--- config.mk ---
export PLATFORM = asap7
export DESIGN_NAME = control_sequencer
export DESIGN_NICKNAME = d
export VERILOG_FILES = /design/src/rtl/control_sequencer.sv
export SDC_FILE = /design/constraint.sdc
export NUM_CORES = 1
export LEC_CHECK = 0
export BUFFER_PORTS_ARGS = -buffer_cell BUFx2_ASAP7_75t_R
export CAP_MARGIN = 20
export CORE_ASPECT_RATIO = 0.8
export CORE_MARGIN = 1
export CORE_UTILIZATION = 35
export CORNER = TC
export DETAILED_ROUTE_END_ITERATION = 8
export MAX_ROUTING_LAYER = M5
export PLACE_DENSITY_LB_ADDON = 0.08
export SKIP_LAST_GASP = 1
export SLEW_MARGIN = 30
export SYNTH_ARGS = -nofsm -noshare
export SYNTH_HDL_FRONTEND = slang
export SYNTH_SLANG_ARGS = --single-unit
--- constraint.sdc ---
# times in ps, capacitances in fF
create_clock -name clk -period 240 [get_ports clk]
set_clock_uncertainty 5 [all_clocks]
set_input_delay 24 -clock clk [delete_from_list [all_inputs] [get_ports clk]]
set_output_delay 24 -clock clk [all_outputs]
set_load 1 [all_outputs]
--- src/rtl/control_sequencer.sv ---
// control_sequencer
//   Hardwired Moore control unit for the Datapath. Fetches an instruction
//   (T0-T2) and executes a three-register ALU operation (T3-T5).
//   All outputs are decoded from the state register and the latched
//   IR fields. They never depend directly on run or mem_ready.
//
// Ports
//   clk        in   system clock, rising edge
//   clr        in   asynchronous active-high reset
//   run        in   level; start or continue fetching (sampled in IDLE and T5)
//   mem_ready  in   memory read data valid
//   ir[31:0]   in   current Datapath IR value
//   enable     out  register load enables (bit map shared with busSelect)
//   busSelect  out  one-hot bus source select
//   MR_Read    out  memory read strobe to the MDR mux
//   inc_pc     out  PC increment request
//   alu_op     out  ALU opcode (valid in T4 only)
//   busy       out  high outside IDLE, HALT and FAULT
//   fault      out  sticky error flag (memory timeout or illegal opcode)
//
// Optional feature
//   INSTR_COUNT_EN: adds output instr_count[31:0], which counts completed
//   instructions (T5 exits) and wraps at 2^32.
module control_sequencer #(
    parameter int         MEM_TIMEOUT = 15,
    parameter logic [4:0] ALU_OP_MAX  = 5'b01011,
    parameter logic [4:0] HALT_OP     = 5'b11011
) (
    input  logic        clk,
    input  logic        clr,
    input  logic        run,
    input  logic        mem_ready,
    input  logic [31:0] ir,
    output logic [31:0] enable,
    output logic [31:0] busSelect,
    output logic        MR_Read,
    output logic        inc_pc,
    output logic [4:0]  alu_op,
    output logic        busy,
    output logic        fault
`ifdef INSTR_COUNT_EN
    ,
    output logic [31:0] instr_count
`endif
);

    localparam int BIT_ZLOW = 19;
    localparam int BIT_PC   = 20;
    localparam int BIT_MDR  = 21;
    localparam int BIT_IR   = 23;
    localparam int BIT_Z    = 24;
    localparam int BIT_MAR  = 25;
    localparam int BIT_Y    = 27;

    // The counter only has to reach MEM_TIMEOUT-1. The timeout fires on the
    // cycle that would take it to MEM_TIMEOUT.
    localparam int               WAIT_W    = (MEM_TIMEOUT > 1) ? $clog2(MEM_TIMEOUT) : 1;
    localparam logic [WAIT_W-1:0] WAIT_LAST = WAIT_W'(MEM_TIMEOUT - 1);

    typedef enum logic [3:0] {
        S_IDLE, S_T0, S_T1, S_T2, S_T3, S_T4, S_T5, S_HALT, S_FAULT
    } state_t;

    state_t            state_q, state_d;
    logic [WAIT_W-1:0] wait_cnt_q, wait_cnt_d;
    logic [4:0]        opcode_q, opcode_d;
    logic [3:0]        ra_q, ra_d;
    logic [3:0]        rb_q, rb_d;
    logic [3:0]        rc_q, rc_d;
    logic              fault_q, fault_d;
`ifdef INSTR_COUNT_EN
    logic [31:0]       count_q, count_d;
`endif

    // The low IR bits carry immediates. This unit does not decode them.
    logic unused_ir_bits;
    assign unused_ir_bits = ^ir[14:0];

    // Next-state logic. The wait counter defaults to clearing, so it only
    // holds a value while the FSM sits in T1 waiting for memory. The IR
    // fields are captured on the edge that leaves T2, so T3 and later states
    // decode a stable copy even if the Datapath IR changes afterwards.
    always_comb begin
        state_d    = state_q;
        wait_cnt_d = '0;
        opcode_d   = opcode_q;
        ra_d       = ra_q;
        rb_d       = rb_q;
        rc_d       = rc_q;
        fault_d    = fault_q;
`ifdef INSTR_COUNT_EN
        count_d    = count_q;
`endif
        case (state_q)
            S_IDLE: if (run) state_d = S_T0;
            S_T0:   state_d = S_T1;
            S_T1: begin
                if (mem_ready) begin
                    state_d = S_T2;
                end else if (wait_cnt_q == WAIT_LAST) begin
                    state_d = S_FAULT;
                    fault_d = 1'b1;
                end else begin
                    wait_cnt_d = wait_cnt_q + 1'b1;
                end
            end
            S_T2: begin
                state_d  = S_T3;
                opcode_d = ir[31:27];
                ra_d     = ir[26:23];
                rb_d     = ir[22:19];
                rc_d     = ir[18:15];
            end
            S_T3: begin
                if (opcode_q <= ALU_OP_MAX) begin
                    state_d = S_T4;
                end else if (opcode_q == HALT_OP) begin
                    state_d = S_HALT;
                end else begin
                    state_d = S_FAULT;
                    fault_d = 1'b1;
                end
            end
            S_T4: state_d = S_T5;
            S_T5: begin
                state_d = run ? S_T0 : S_IDLE;
`ifdef INSTR_COUNT_EN
                count_d = count_q + 32'd1;
`endif
            end
            S_HALT:  state_d = S_HALT;
            S_FAULT: state_d = S_FAULT;
            default: state_d = S_IDLE;
        endcase
    end

    // Every flop in the block. clr returns to IDLE immediately and clears
    // the sticky fault flag.
    always_ff @(posedge clk or posedge clr) begin
        if (clr) begin
            state_q    <= S_IDLE;
            wait_cnt_q <= '0;
            opcode_q   <= '0;
            ra_q       <= '0;
            rb_q       <= '0;
            rc_q       <= '0;
            fault_q    <= 1'b0;
`ifdef INSTR_COUNT_EN
            count_q    <= '0;
`endif
        end else begin
            state_q    <= state_d;
            wait_cnt_q <= wait_cnt_d;
            opcode_q   <= opcode_d;
            ra_q       <= ra_d;
            rb_q       <= rb_d;
            rc_q       <= rc_d;
            fault_q    <= fault_d;
`ifdef INSTR_COUNT_EN
            count_q    <= count_d;
`endif
        end
    end

    // Moore output decode from registered state and IR fields only.
    always_comb begin
        enable    = '0;
        busSelect = '0;
        MR_Read   = 1'b0;
        inc_pc    = 1'b0;
        alu_op    = '0;
        busy      = 1'b0;
        case (state_q)
            S_T0: begin
                busSelect[BIT_PC] = 1'b1;
                enable[BIT_MAR]   = 1'b1;
                enable[BIT_PC]    = 1'b1;
                inc_pc            = 1'b1;
                busy              = 1'b1;
            end
            S_T1: begin
                MR_Read         = 1'b1;
                enable[BIT_MDR] = 1'b1;
                busy            = 1'b1;
            end
            S_T2: begin
                busSelect[BIT_MDR] = 1'b1;
                enable[BIT_IR]     = 1'b1;
                busy               = 1'b1;
            end
            S_T3: begin
                busSelect[{1'b0, rb_q}] = 1'b1;
                enable[BIT_Y]           = 1'b1;
                busy                    = 1'b1;
            end
            S_T4: begin
                busSelect[{1'b0, rc_q}] = 1'b1;
                enable[BIT_Z]           = 1'b1;
                alu_op                  = opcode_q;
                busy                    = 1'b1;
            end
            S_T5: begin
                busSelect[BIT_ZLOW]  = 1'b1;
                enable[{1'b0, ra_q}] = 1'b1;
                busy                 = 1'b1;
            end
            default: ;
        endcase
    end

    assign fault = fault_q;
`ifdef INSTR_COUNT_EN
    assign instr_count = count_q;
`endif

endmodule

Word level (Yosys, flattened, before mapping)
Index checks and enable logic that the tools add are counted.
{ "op_classes": {"add_sub_neg": 1, "eq_ne": 16, "n_reduce_logical": 8, "muxes": 31, "order_cmp": 7} }
{ "op_table": {"columns": ["cell", "count"], "rows": [
  ["4-bit one-hot mux with 9 select lines", 1],
  ["4-bit two-way mux", 8],
  ["16-bit one-hot mux with 2 select lines", 1],
  ["4-bit by 6-bit less-than comparator with 1-bit output (second input constant)", 3],
  ["4-bit by 3-bit == test with 1-bit output (second input constant)", 4],
  ["16-bit two-way mux", 1],
  ["1-bit two-way mux", 15],
  ["1-bit demux with 4-bit select", 3],
  ["4-bit by 1-bit greater-or-equal comparator with 1-bit output (second input constant)", 3],
  ["2-bit != test (second input constant)", 5],
  ["4-bit by 2-bit == test with 1-bit output (second input constant)", 2],
  ["4-bit == test (second input constant)", 2],
  ["6-bit OR reduction", 1],
  ["5-bit == test (second input constant)", 1],
  ["5-bit by 4-bit <= comparator with 1-bit output (second input constant)", 1],
  ["5-bit two-way mux", 1],
  ["5-bit AND reduction", 1],
  ["4-bit by 1-bit adder with 4-bit output (second input constant)", 1],
  ["4-bit by 1-bit == test with 1-bit output (second input constant)", 1],
  ["4-bit logical NOT", 1],
  ["1-bit logical AND", 3],
  ["3-bit != test (second input constant)", 1],
  ["1-bit one-hot mux with 2 select lines", 1],
  ["2-bit AND reduction", 1],
  ["2-bit nonzero test", 1]
]} }
{ "totals": {"wordCells": 70, "output_inout_bits": 73, "in_bits": 36, "register_bits": 26} }

Longest topological paths before layout
Gate-level depths: netlist of the first run.
{ "depth": {"word_depth": 5, "depth_mapped": 7, "depth_no_buf": 5} }

Worst setup path before layout of the first run
No wires, ideal clock.
{ "synth_timing": {"path_kind": "register to output", "from": "register state_q[3]", "to": "output busSelect[10]", "required_ps": 211.0, "arrival_time_ps": 217.1, "stages_incl_launch_ff": 8, "slack_ps": -6.1, "path_buffers": 2, "cell_sequence": "DFFASRHQNx1 -> BUFx6f -> INVx4 -> OR4x1 -> BUFx6f -> INVx8 -> AND3x2 -> AO32x2"} }
{ "synth_via": {"elab_chain_cells": 2, "word_cells_on_any_way": 3, "classes_between": "eq/ne (2); mux (1)"} }
{ "synth_lines": {"columns": ["item", "line_no", "rtl"], "rows": [
  ["start, declared", "64", "state_t state_q, state_d;"],
  ["start signal, assigned", "152", "state_q <= state_d;"],
  ["4-bit by 3-bit == test with 1-bit output", "173", "case (state_q)"],
  ["16-bit one-hot mux with 2 select lines (*)", "173", null],
  ["end, declared", "35", "output logic [31:0] busSelect,"]
]} }
Every way passes the cells marked *; elsewhere a longest branch is shown, timed or not.

Worst setup path after layout of the first run
{ "layout_timing": {"from": "register state_q[2]", "to": "output enable[4]"} }
{ "layout_via": {"elab_chain_cells": 2} }
{ "layout_lines": {"columns": ["item", "line_no", "rtl"], "rows": [
  ["4-bit by 3-bit == test with 1-bit output", "173", null],
  ["16-bit two-way mux", "173", null],
  ["end, declared", "34", "output logic [31:0] enable,"]
]} }
Every way passes these cells.

==> metrics.md, run 1 <==
| Metric | Value |
|---|---|
| Top delay family on crit path | simple AND/OR/NAND/NOR gates |
| Final period util | 135% |
| Max-cap violations | 0 |
| Minimum clock period after layout | ~320 ps |
| I/O pin count | 109 |
| CP Capture Type | output port |
| Root buffer cell | BUFx2 |
| Max incr delay on CP | around 80 ps |
| Crit Path Class | register to output port |
| Clk sinks | 26 |
| Cts bufs inserted | 3 |
| Flop2flop setup slack | -33 ps |
| Vias per cell | about 6 |
| Final Hold Fails | 0 |
| DRT Wirelength | 716 microns |
| Placed cells | 382 |
| HP Start | mem_ready |
| Pre-antenna DRT Iters | 3 |
| Pwr/cell area | approximately 23000 mW/mm^2 |
| CP Max Fanout | 5 |
| Max Slew Vio Count | 0 |
| Yosys top cell area share | a little over a third |
| Primary FF master, synth | DFFASRHQNx1 |
| Area leader, netlist | DFFASRHQNx1 |
| Antenna Cells | 0 |
| CP max-delay cell | DFFASRHQNx1 |
| Average cell area after synthesis | 0.124 sq um |
| Routed len/inst | about 1.7 microns |
| Hold worst-path end | state_q[1] |
| Clock share of power | under 10% |
| Tot GR Track Use | under 10% |
| DIE WIDTH | 12.0 microns |
| Top cells by count, synth | 33 x BUFx2, 26 x DFFASRHQNx1, 22 x OA21x2 |
| Hold WC Path Type | input pin to register |
| CP bufs+invs | 3 |
| Setup violators final | between 70 and 80 |
| Synth-to-Final Area Change | 55.4% |
| Initial DRC count | 25 |
| Starting Density | 35.9% |
| CP most frequent cell | BUFx3 |
| Max-Slew Margin vs Limit | about 74% |
| Ys async rst share | 100% |
| Max VDD drop | 6.35 mV |
| Comb pwr share | 64.8% |
| Clock Latency Late Sink | 51 ps |
| Die Area | 119 sq um |
| R2r worst-path depth | 8 |
| Peak Freq | slightly above 3 GHz |
| DP HPWL | between 500 and 600 microns |
| Pin count of the biggest net entering global routing | 27 |
| Max Root-Sink Buffers | 2 |
| RSZ-0062 raised after global routing | true |
| Startpoint types | register |
| Worst r2r dst | opcode_q[0] |
| Setup TNS | -3966 ps |
| Sequential element share of the synthesized area | a little over a third |
| FP Rows | 29 |
| Sequential share of power | 28.5% |
| First-pass GRT wire length | roughly 1100 microns |
| Total gr overflow | 0 |
| Synth cell types | 31 |
| Crit path cell chain | BUFx3 -> INVx2 -> AND4x2 -> AND3x4 -> AND3x1 -> BUFx3 |
| Final #Nets | 407 |
| Count leader, synth | BUFx2 |
| Via count of the routed design | ~2500 |
| Failing checks | negative setup slack |
| Tightest Pin Transition | around 83 ps |
| Post-Syn Area | approximately 28 sq um |
| Crit path required time | roughly 210 ps |
| Fill cells | between 400 and 500 |
| Status | complete, but fails checks |
| Crit. path cell count | 6 |
| Switch Pwr | 0.000383 W |
| Min Hold Slack | around 2.1 ps |
| Worst R2R Start | state_q[3] |
| Clock-pin slew on the worst setup and hold paths | between 40 and 50 ps |
| Dpl ws | -26.6 ps |
| Share of layout cells above drive strength 1 | between 60% and 70% |
| Ranking of synthesized cells by area | DFFASRHQNx1 36%, BUFx2 8.7%, OA21x2 8.1% |
| Internal power | between 0.0005 and 0.0006 W |
| Vias in the first global route | around 2400 |
| Final WS setup | -83.8 ps |
| DIE HEIGHT | 9.96 microns |
| Drt drc | 0 |
| Core utilization of the finished layout | 55.7% |
| Switching share of power | 39.1% |
| H-tree Lvls | 1 |
| FF+latch count, synth | 26 |
| Hold path depth | 3 |
| Antenna Nets Post-Route | 0 |
| Gate Count Post-Synth | about 220 |
| Count of input and output buffers | 70 |
| Arr. time, crit path | 295 ps |
| GP Congestion | between 0.6 and 0.7 |
| Ys Warns | 1 |
| Final Non-Filler Cells | roughly 430 |
| CTS tree | done |
| Leak pwr | 45.2 nW |
| Core area | 77.4 sq um |
==> placed cells by master (no fill, tap or decap), types with 2 or more instances in the layout <==
cell,instances
OR4x1,2
BUFx6f,25
INVx1,16
AND2x4,8
AO21x1,4
BUFx3,58
AO32x2,12
OA21x2,22
OR2x2,12
OR3x1,6
AO33x2,4
AND2x2,9
NAND2x1,5
OA211x2,4
BUFx2,54
AND3x4,8
AND3x1,11
AND4x2,4
TIELOx1,23
INVx2,3
NAND2x2,3
TIEHIx1,26
NOR2x1,9
NOR2x2,4
DFFASRHQNx1,26
==> final cells by class <==
type | count | area [sq um] | area share, %
clock buffers | 4 | 0.394 | 0.913
inverters | 22 | 1.18 | 2.74
multi-input cells | 134 | 15.2 | 35.2
flip-flops and latches | 26 | 9.86 | 22.9
well taps | 58 | 1.69 | 3.92
tie cells | 49 | 2.14 | 4.97
repair buffers | 135 | 12.7 | 29.4
==> kinds of logic (layout without fill, tap and decap cells) <==
group | after synthesis | after routing | synth area share [%]
and+or+nand+nor | 85 | 85 | 28.3
buffers and inverters | 61 | 161 | 15.5
AOI/OAI and AO/OA | 48 | 48 | 19.8
DFF | 26 | 26 | 35.5
other | 2 | 49 | 0.315
xor gates and xnor gates | 1 | 1 | 0.578
==> sequential cells by signal, indices dropped and copies added, names as in the netlist <==
signal / flops
fault: 1
ra_q: 4
wait_cnt_q: 4
state_q: 4
opcode_q: 5
rb_q: 4
rc_q: 4
==> power groups by stage <==
stage               combinational (W)   clock, W  sequential, W
global route                 0.000663  0.0000701       0.000283
detailed placement           0.000481          0       0.000276
global placement             0.000481          0       0.000276
CTS                          0.000590  0.0000671       0.000272
finish                       0.000635  0.0000655       0.000279
floorplan                    0.000386          0       0.000261
==> what timing repair did <==
action                                 4_1_cts  5_1_grt
resized for setup                           48       57
cloned                                       1        0
endpoints found under the hold margin       43        0
pin swaps                                   18       14
setup buffers                               14        4
hold buffers                                24        0
setup endpoints to repair                   71       74
==> worst max-delay path by stage <==
stage | endpoint | slack [ps] | start
floorplan | busSelect[10] | -3 | state_q[0]
global placement | busSelect[10] | -26 | state_q[1]
detailed placement | busSelect[8] | -27 | state_q[1]
CTS | enable[4] | -82 | state_q[2]
global route | enable[4] | -92 | state_q[2]
finish | enable[4] | -84 | state_q[2]
==> per-stage QoR <==
stage	power (W)	cell area, sq um
after floorplan	0.000646	29.8
after global placement	0.000757	35.6
after detailed placement	0.000757	35.6
after CTS	0.000929	40.5
after global routing	0.00102	43.1
final	0.000980	43.1
==> worst register-to-register path, stage by stage (launching register included) <==
cell and delay [ps]:
DFFASRHQNx1 78, BUFx3 27, BUFx6f 18, NAND2x2 9, OR3x1 33, BUFx3 27
BUFx6f 25, NAND2x1 12, OA21x2 24
==> per-layer routing <==
layer	up-vias	wire [microns]	GRT usage (%)
M4	42	79	3.24
M1	982	-	-
M7	-	0	-
M5	0	29	1.73
M6	0	0	-
M2	1330	274	16.1
M3	155	332	13.5
(Power assumes the default switching activity.)
==> run 2: changes to the inputs <==
--- a/config.mk
+++ b/config.mk
@@ -8,7 +8,7 @@
 export BUFFER_PORTS_ARGS = -buffer_cell BUFx2_ASAP7_75t_R
 export CAP_MARGIN = 20
 export CORE_ASPECT_RATIO = 0.8
-export CORE_MARGIN = 1
+export CORE_MARGIN = 0.5
 export CORE_UTILIZATION = 35
 export CORNER = TC
 export DETAILED_ROUTE_END_ITERATION = 8
==> metrics.md, run 2 (synthesis results as in run 1) <==
| Metric | Value |
|---|---|
| Max reg flops | 5 |
| Max-cap violations | 0 |
| Final Hold Fails | 0 |
| Failing checks | negative setup slack |
| Via count of the routed design | between 2000 and 2500 |
| Final #Nets | ~410 |
| Cts bufs inserted | 3 |
| CP most frequent cell | BUFx3 |
| Placed inst area | between 30 and 40 sq um |
| Routed len/inst | 1.50 microns |
| Wl on M2 | about 270 microns |
| FP Rows | 29 |
| Initial DRC count | 24 |
| Die Area | between 90 and 100 sq um |
| Fill cells | about 450 |
| Max Slew Vio Count | 0 |
| Total gr overflow | 0 |
| Clk sinks | 26 |
| Crit path required time | 211 ps |
| Startpoint types | register |
| Commonest non-fill, non-tap cell in the layout | BUFx2 |
| CP max-delay cell | DFFASRHQNx1 |
| First-pass GRT wire length | ~1000 microns |
| Clock share of power | about 6% |
| GP Congestion | roughly 0.59 |
| Pre-antenna DRT Iters | 4 |
| Synth-to-Final Area Change | 49.7% |
| Hold WC Path Type | input pin to register |
| Flop2flop setup slack | -32 ps |
| Leak pwr | slightly above 40 nW |
| Top delay family on crit path | simple AND/OR/NAND/NOR gates |
| Pin count of the biggest net entering global routing | 27 |
| Antenna Nets Post-Route | 0 |
| Max VDD drop | slightly below 6 mV |
| Crit path cell chain | INVx2 -> BUFx3 -> AND4x2 -> AND3x4 -> AND3x1 -> BUFx3 |
| Top reg by flops | opcode_q |
| Clock Latency Late Sink | just over 50 ps |
| Multi-input logic area | approximately 15 sq um |
| Most frequent cells in the layout | 63 x BUFx2, 60 x BUFx3, 26 x DFFASRHQNx1, 26 x TIEHIx1, 23 x TIELOx1 |
| M3 WL | 288 microns |
| Comb pwr share | between 60% and 70% |
| Final Non-Filler Cells | between 400 and 500 |
| Setup violators final | 74 |
| Sequential share of power | 29.2% |
| H-tree Lvls | 1 |
| Placed cells | just under 400 |
| Count of input and output buffers | 70 |
| Status | complete, but fails checks |
| Max-Slew Margin vs Limit | between 70 and 80% |
| Max incr delay on CP | 83 ps |
| Starting Density | roughly 36% |
| M4 WL post-DR | 58 microns |
| Finished Cell Area | a little over 40 sq um |
| Sequential Area | between 9 and 10 sq um |
| Switching share of power | between 30% and 40% |
| DIE HEIGHT | ~9 microns |
| Tot GR Track Use | a little over 10% |
| Core area | about 77 sq um |
| Final WS setup | -83.0 ps |
| DRT Wirelength | 639 microns |
| CP Max Fanout | 5 |
| Peak Freq | 3.10 GHz |
| Minimum clock period after layout | around 320 ps |
| Drt drc | 0 |
| Vias per cell | slightly below 6 |
| CP Capture Type | output port |
| CP bufs+invs | 3 |
| Vias in the first global route | about 2300 |
| Switch Pwr | approximately 0.00037 W |
| DIE WIDTH | roughly 11 microns |
| I/O pin count | roughly 110 |
| Crit Path Class | register to output port |
| Clock-pin slew on the worst setup and hold paths | approximately 46 ps |
| DP HPWL | 473 microns |
| Pwr/cell area | around 22000 mW/mm^2 |
| Setup TNS | -4033 ps |
| RSZ-0062 raised after global routing | true |
| Arr. time, crit path | 294 ps |
| CTS tree | done |
| Root buffer cell | BUFx2 |
| Tightest Pin Transition | around 82 ps |
| Final period util | 135% |
| Max Root-Sink Buffers | 2 |
| Internal power | 0.000563 W |
| Antenna Cells | 0 |
| Share of layout cells above drive strength 1 | between 60% and 70% |
## run 2: cell types whose count changed in the layout (fill, tap and decap cells not counted), sizes merged
cell / delta
INV: +1
BUF: -2
## run 2: power by group through the flow
stage	registers [W]	clock network [W]	logic (W)
global placement	0.000273	0	0.000495
floorplan	0.000261	0	0.000386
detailed placement	0.000273	0	0.000495
finish	0.000271	0.0000553	0.000604
global route	0.000276	0.0000596	0.000629
CTS	0.000271	0.0000569	0.000585
## run 2: timing repair
item | 4_1_cts | 5_1_grt
setup endpoints to repair | 69 | 74
endpoints found under the hold margin | 43 | 0
setup buffers | 12 | 3
resized for setup | 56 | 17
pin swaps | 11 | 6
hold buffers | 24 | 0
cloned | 1 | 0
## run 2: worst min-delay path, stage by stage
cell and delay (ps):
BUFx2 17, OA21x2 23, AO21x1 17
## run 2: path summary, 6_finish.rpt
path | endpoint | from | depth (start not counted)
min in group asynchronous | wait_cnt_q[3] | clr | 4
max | enable[8] | state_q[1] | 6
min reg2reg | fault | fault | 2
max reg2reg | ra_q[2] | state_q[2] | 8
min | state_q[1] | mem_ready | 3
max in group asynchronous | rc_q[2] | clr | 4
## run 2: cell type report
type | count | share of cell area (%)
Timing Repair Buffer | 134 | 28.3
Sequential cell | 26 | 23.7
Clock buffer | 3 | 0.527
Tap cell | 58 | 4.07
Inverter | 22 | 2.95
Tie cell | 49 | 5.16
Clock inverter | 1 | 0.176
Multi-Input combinational cell | 134 | 35.1
## run 2: through the flow
| stage | power [W] | utilization, % | hold WS, ps | setup WS [ps] |
|---|---|---|---|---|
| final | 0.000930 | 53.7 | 2.61 | -83.0 |
| after global routing | 0.000965 | 53.7 | -0.205 | -92.9 |
| after CTS | 0.000913 | 52.9 | 0.0670 | -85.1 |
| after detailed placement | 0.000768 | 46.4 | 46.3 | -26.0 |
| after global placement | 0.000768 | 46.4 | 46.3 | -25.5 |
| after floorplan | 0.000646 | - | 29.7 | -2.92 |
## run 2: metal layers
metal  part of all wire (%)  vias to the layer above  GRT usage [%]
M2                       42                     1290           19.1
M6                        0                        0              -
M7                        0                        -              -
M3                       45                      177           15.2
M5                      3.9                        0           2.08
M4                      9.1                       43           2.64
M1                        -                      980              -
==> run 3: changes to the inputs <==
--- a/config.mk
+++ b/config.mk
@@ -9,7 +9,7 @@
 export CAP_MARGIN = 20
 export CORE_ASPECT_RATIO = 0.8
 export CORE_MARGIN = 0.5
-export CORE_UTILIZATION = 35
+export CORE_UTILIZATION = 43
 export CORNER = TC
 export DETAILED_ROUTE_END_ITERATION = 8
 export MAX_ROUTING_LAYER = M5
==> metrics.md, run 3 (synthesis results as in run 1) <==
| Metric | Value |
|---|---|
| Cts bufs inserted | 3 |
| DP HPWL | approximately 470 microns |
| Peak Freq | 3.08 GHz |
| Final Non-Filler Cells | between 400 and 500 |
| Vias in the first global route | approximately 2300 |
| Max-cap violations | 0 |
| Initial DRC count | 34 |
| Max incr delay on CP | 81 ps |
| Share of layout cells above drive strength 1 | between 60% and 70% |
| Core utilization of the finished layout | roughly two thirds |
| Power Total | about 0.00094 W |
| Core area | approximately 63 sq um |
| DRT Wirelength | around 640 microns |
| CTS tree | done |
| Pin count of the biggest net entering global routing | 27 |
| Crit path required time | 211 ps |
| M3 WL | about 290 microns |
| Final #Nets | around 400 |
| Tot GR Track Use | about an eighth |
| M4 WL post-DR | approximately 80 microns |
| Pwr/cell area | roughly 23000 mW/mm^2 |
| Max Slew Vio Count | 0 |
| Setup violators final | 74 |
| Placed cells | between 300 and 400 |
| FP Rows | 26 |
| Clk sinks | 26 |
| Count of input and output buffers | 70 |
| Finished Cell Area | roughly 41 sq um |
| Max Root-Sink Buffers | 2 |
| Die Area | about 80 sq um |
| Failing checks | negative setup slack |
| Final WS setup | -84.6 ps |
| Commonest non-fill, non-tap cell in the layout | BUFx2 |
| Startpoint types | register |
| Synth-to-Final Area Change | 49.5% |
| Root buffer cell | BUFx2 |
| First-pass GRT wire length | 1040 microns |
| Clock-pin slew on the worst setup and hold paths | between 40 and 50 ps |
| Setup TNS | -3917 ps |
| Max VDD drop | ~6.3 mV |
| GP Congestion | between 0.5 and 0.6 |
| DIE HEIGHT | 8.18 microns |
| Antenna Cells | 0 |
| Antenna Nets Post-Route | 0 |
| CP Max Fanout | 5 |
| DIE WIDTH | roughly 10 microns |
| Max-Slew Margin vs Limit | 74.4% |
| H-tree Lvls | 1 |
| Drt drc | 0 |
| Minimum clock period after layout | approximately 320 ps |
| Routed len/inst | between 1.5 and 2 microns |
| Placed inst area | between 30 and 40 sq um |
| Vias per cell | around 6 |
| Crit path cell chain | INVx2 -> OR4x2 -> INVx8 -> AND3x4 -> AO33x2 -> BUFx3 |
| Pre-antenna DRT Iters | 3 |
| Hold WC Path Type | input pin to register |
| Clock Latency Late Sink | ~52 ps |
| Crit Path Class | register to output port |
| Max reg flops | 5 |
| CP max-delay cell | DFFASRHQNx1 |
| Starting Density | between 40% and 50% |
| Status | complete, but fails checks |
| Most frequent cells in the layout | 58 x BUFx2, 54 x BUFx3, 26 x DFFASRHQNx1, 26 x TIEHIx1, 23 x TIELOx1 |
| Via count of the routed design | roughly 2500 |
| Final period util | 135% |
| Leak pwr | about 42 nW |
| Top reg by flops | opcode_q |
| Final Hold Fails | 0 |
| Wl on M2 | ~250 microns |
| I/O pin count | 109 |
| Total gr overflow | 0 |
| Arr. time, crit path | 296 ps |
| CP Capture Type | output port |
| RSZ-0062 raised after global routing | true |
| Tightest Pin Transition | about 82 ps |
run 3: cell types whose count changed in the layout (fill, tap and decap cells not counted), sizes merged:
cell	before	now
BUF	137	133
run 3: final cells by class:
class,count,area (sq um)
fillers,372,21.1
multi-input cells,134,14.6
repair buffers,130,11.9
flip-flops and latches,26,9.86
tie cells,49,2.14
well taps,52,1.52
inverters,22,1.21
clock buffers,3,0.219
clock inverters,1,0.0729
run 3: power breakdown:
group          switching (W)  internal (W)
Clock              0.0000406     0.0000149
Combinational       0.000265      0.000349
Sequential         0.0000655      0.000205
Total               0.000371      0.000569
run 3: final timing paths:
path | startpoint | cells past startpoint | slack [ps] | to
max | state_q[1] | 6 | -85 | busSelect[2]
min | mem_ready | 3 | 4 | state_q[1]
max reg2reg | state_q[3] | 7 | -26 | ra_q[3]
min reg2reg | opcode_q[0] | 2 | 72 | opcode_q[0]
max in group asynchronous | clr | 4 | 194 | state_q[1]
min in group asynchronous | clr | 4 | 5 | ra_q[1]
run 3: layer usage:
metal / GRT usage, % / part of all wire [%] / up-vias
M7: - / 0 / -
M6: - / 0 / 0
M5: 2.31 / 4.0 / 0
M4: 2.59 / 12 / 35
M3: 18.4 / 45 / 217
M2: 24.3 / 39 / 1270
M1: - / - / 972
run 3: worst max-delay path, delay by kind of cell (launching register included):
kind            cells  cell delay (ps)
compound gates      1               30
buf+inv             3               48
flops               1               81
simple gates        2               85
run 3: repair_timing:
item,CTS,global route
endpoints found under the setup margin,69,73
pin swaps,18,7
hold buffers,24,0
cloned,1,0
setup buffers,10,4
endpoints found under the hold margin,43,0
resized for setup,66,23
run 3: metrics by stage:
step / setup WS (ps) / hold slack [ps]
after detailed placement: -30.3 / 46.3
final: -84.6 / 3.98
after global placement: -27.0 / 46.2
after CTS: -84.1 / 2.11
after floorplan: -2.92 / 29.7
after global routing: -93.8 / 1.61
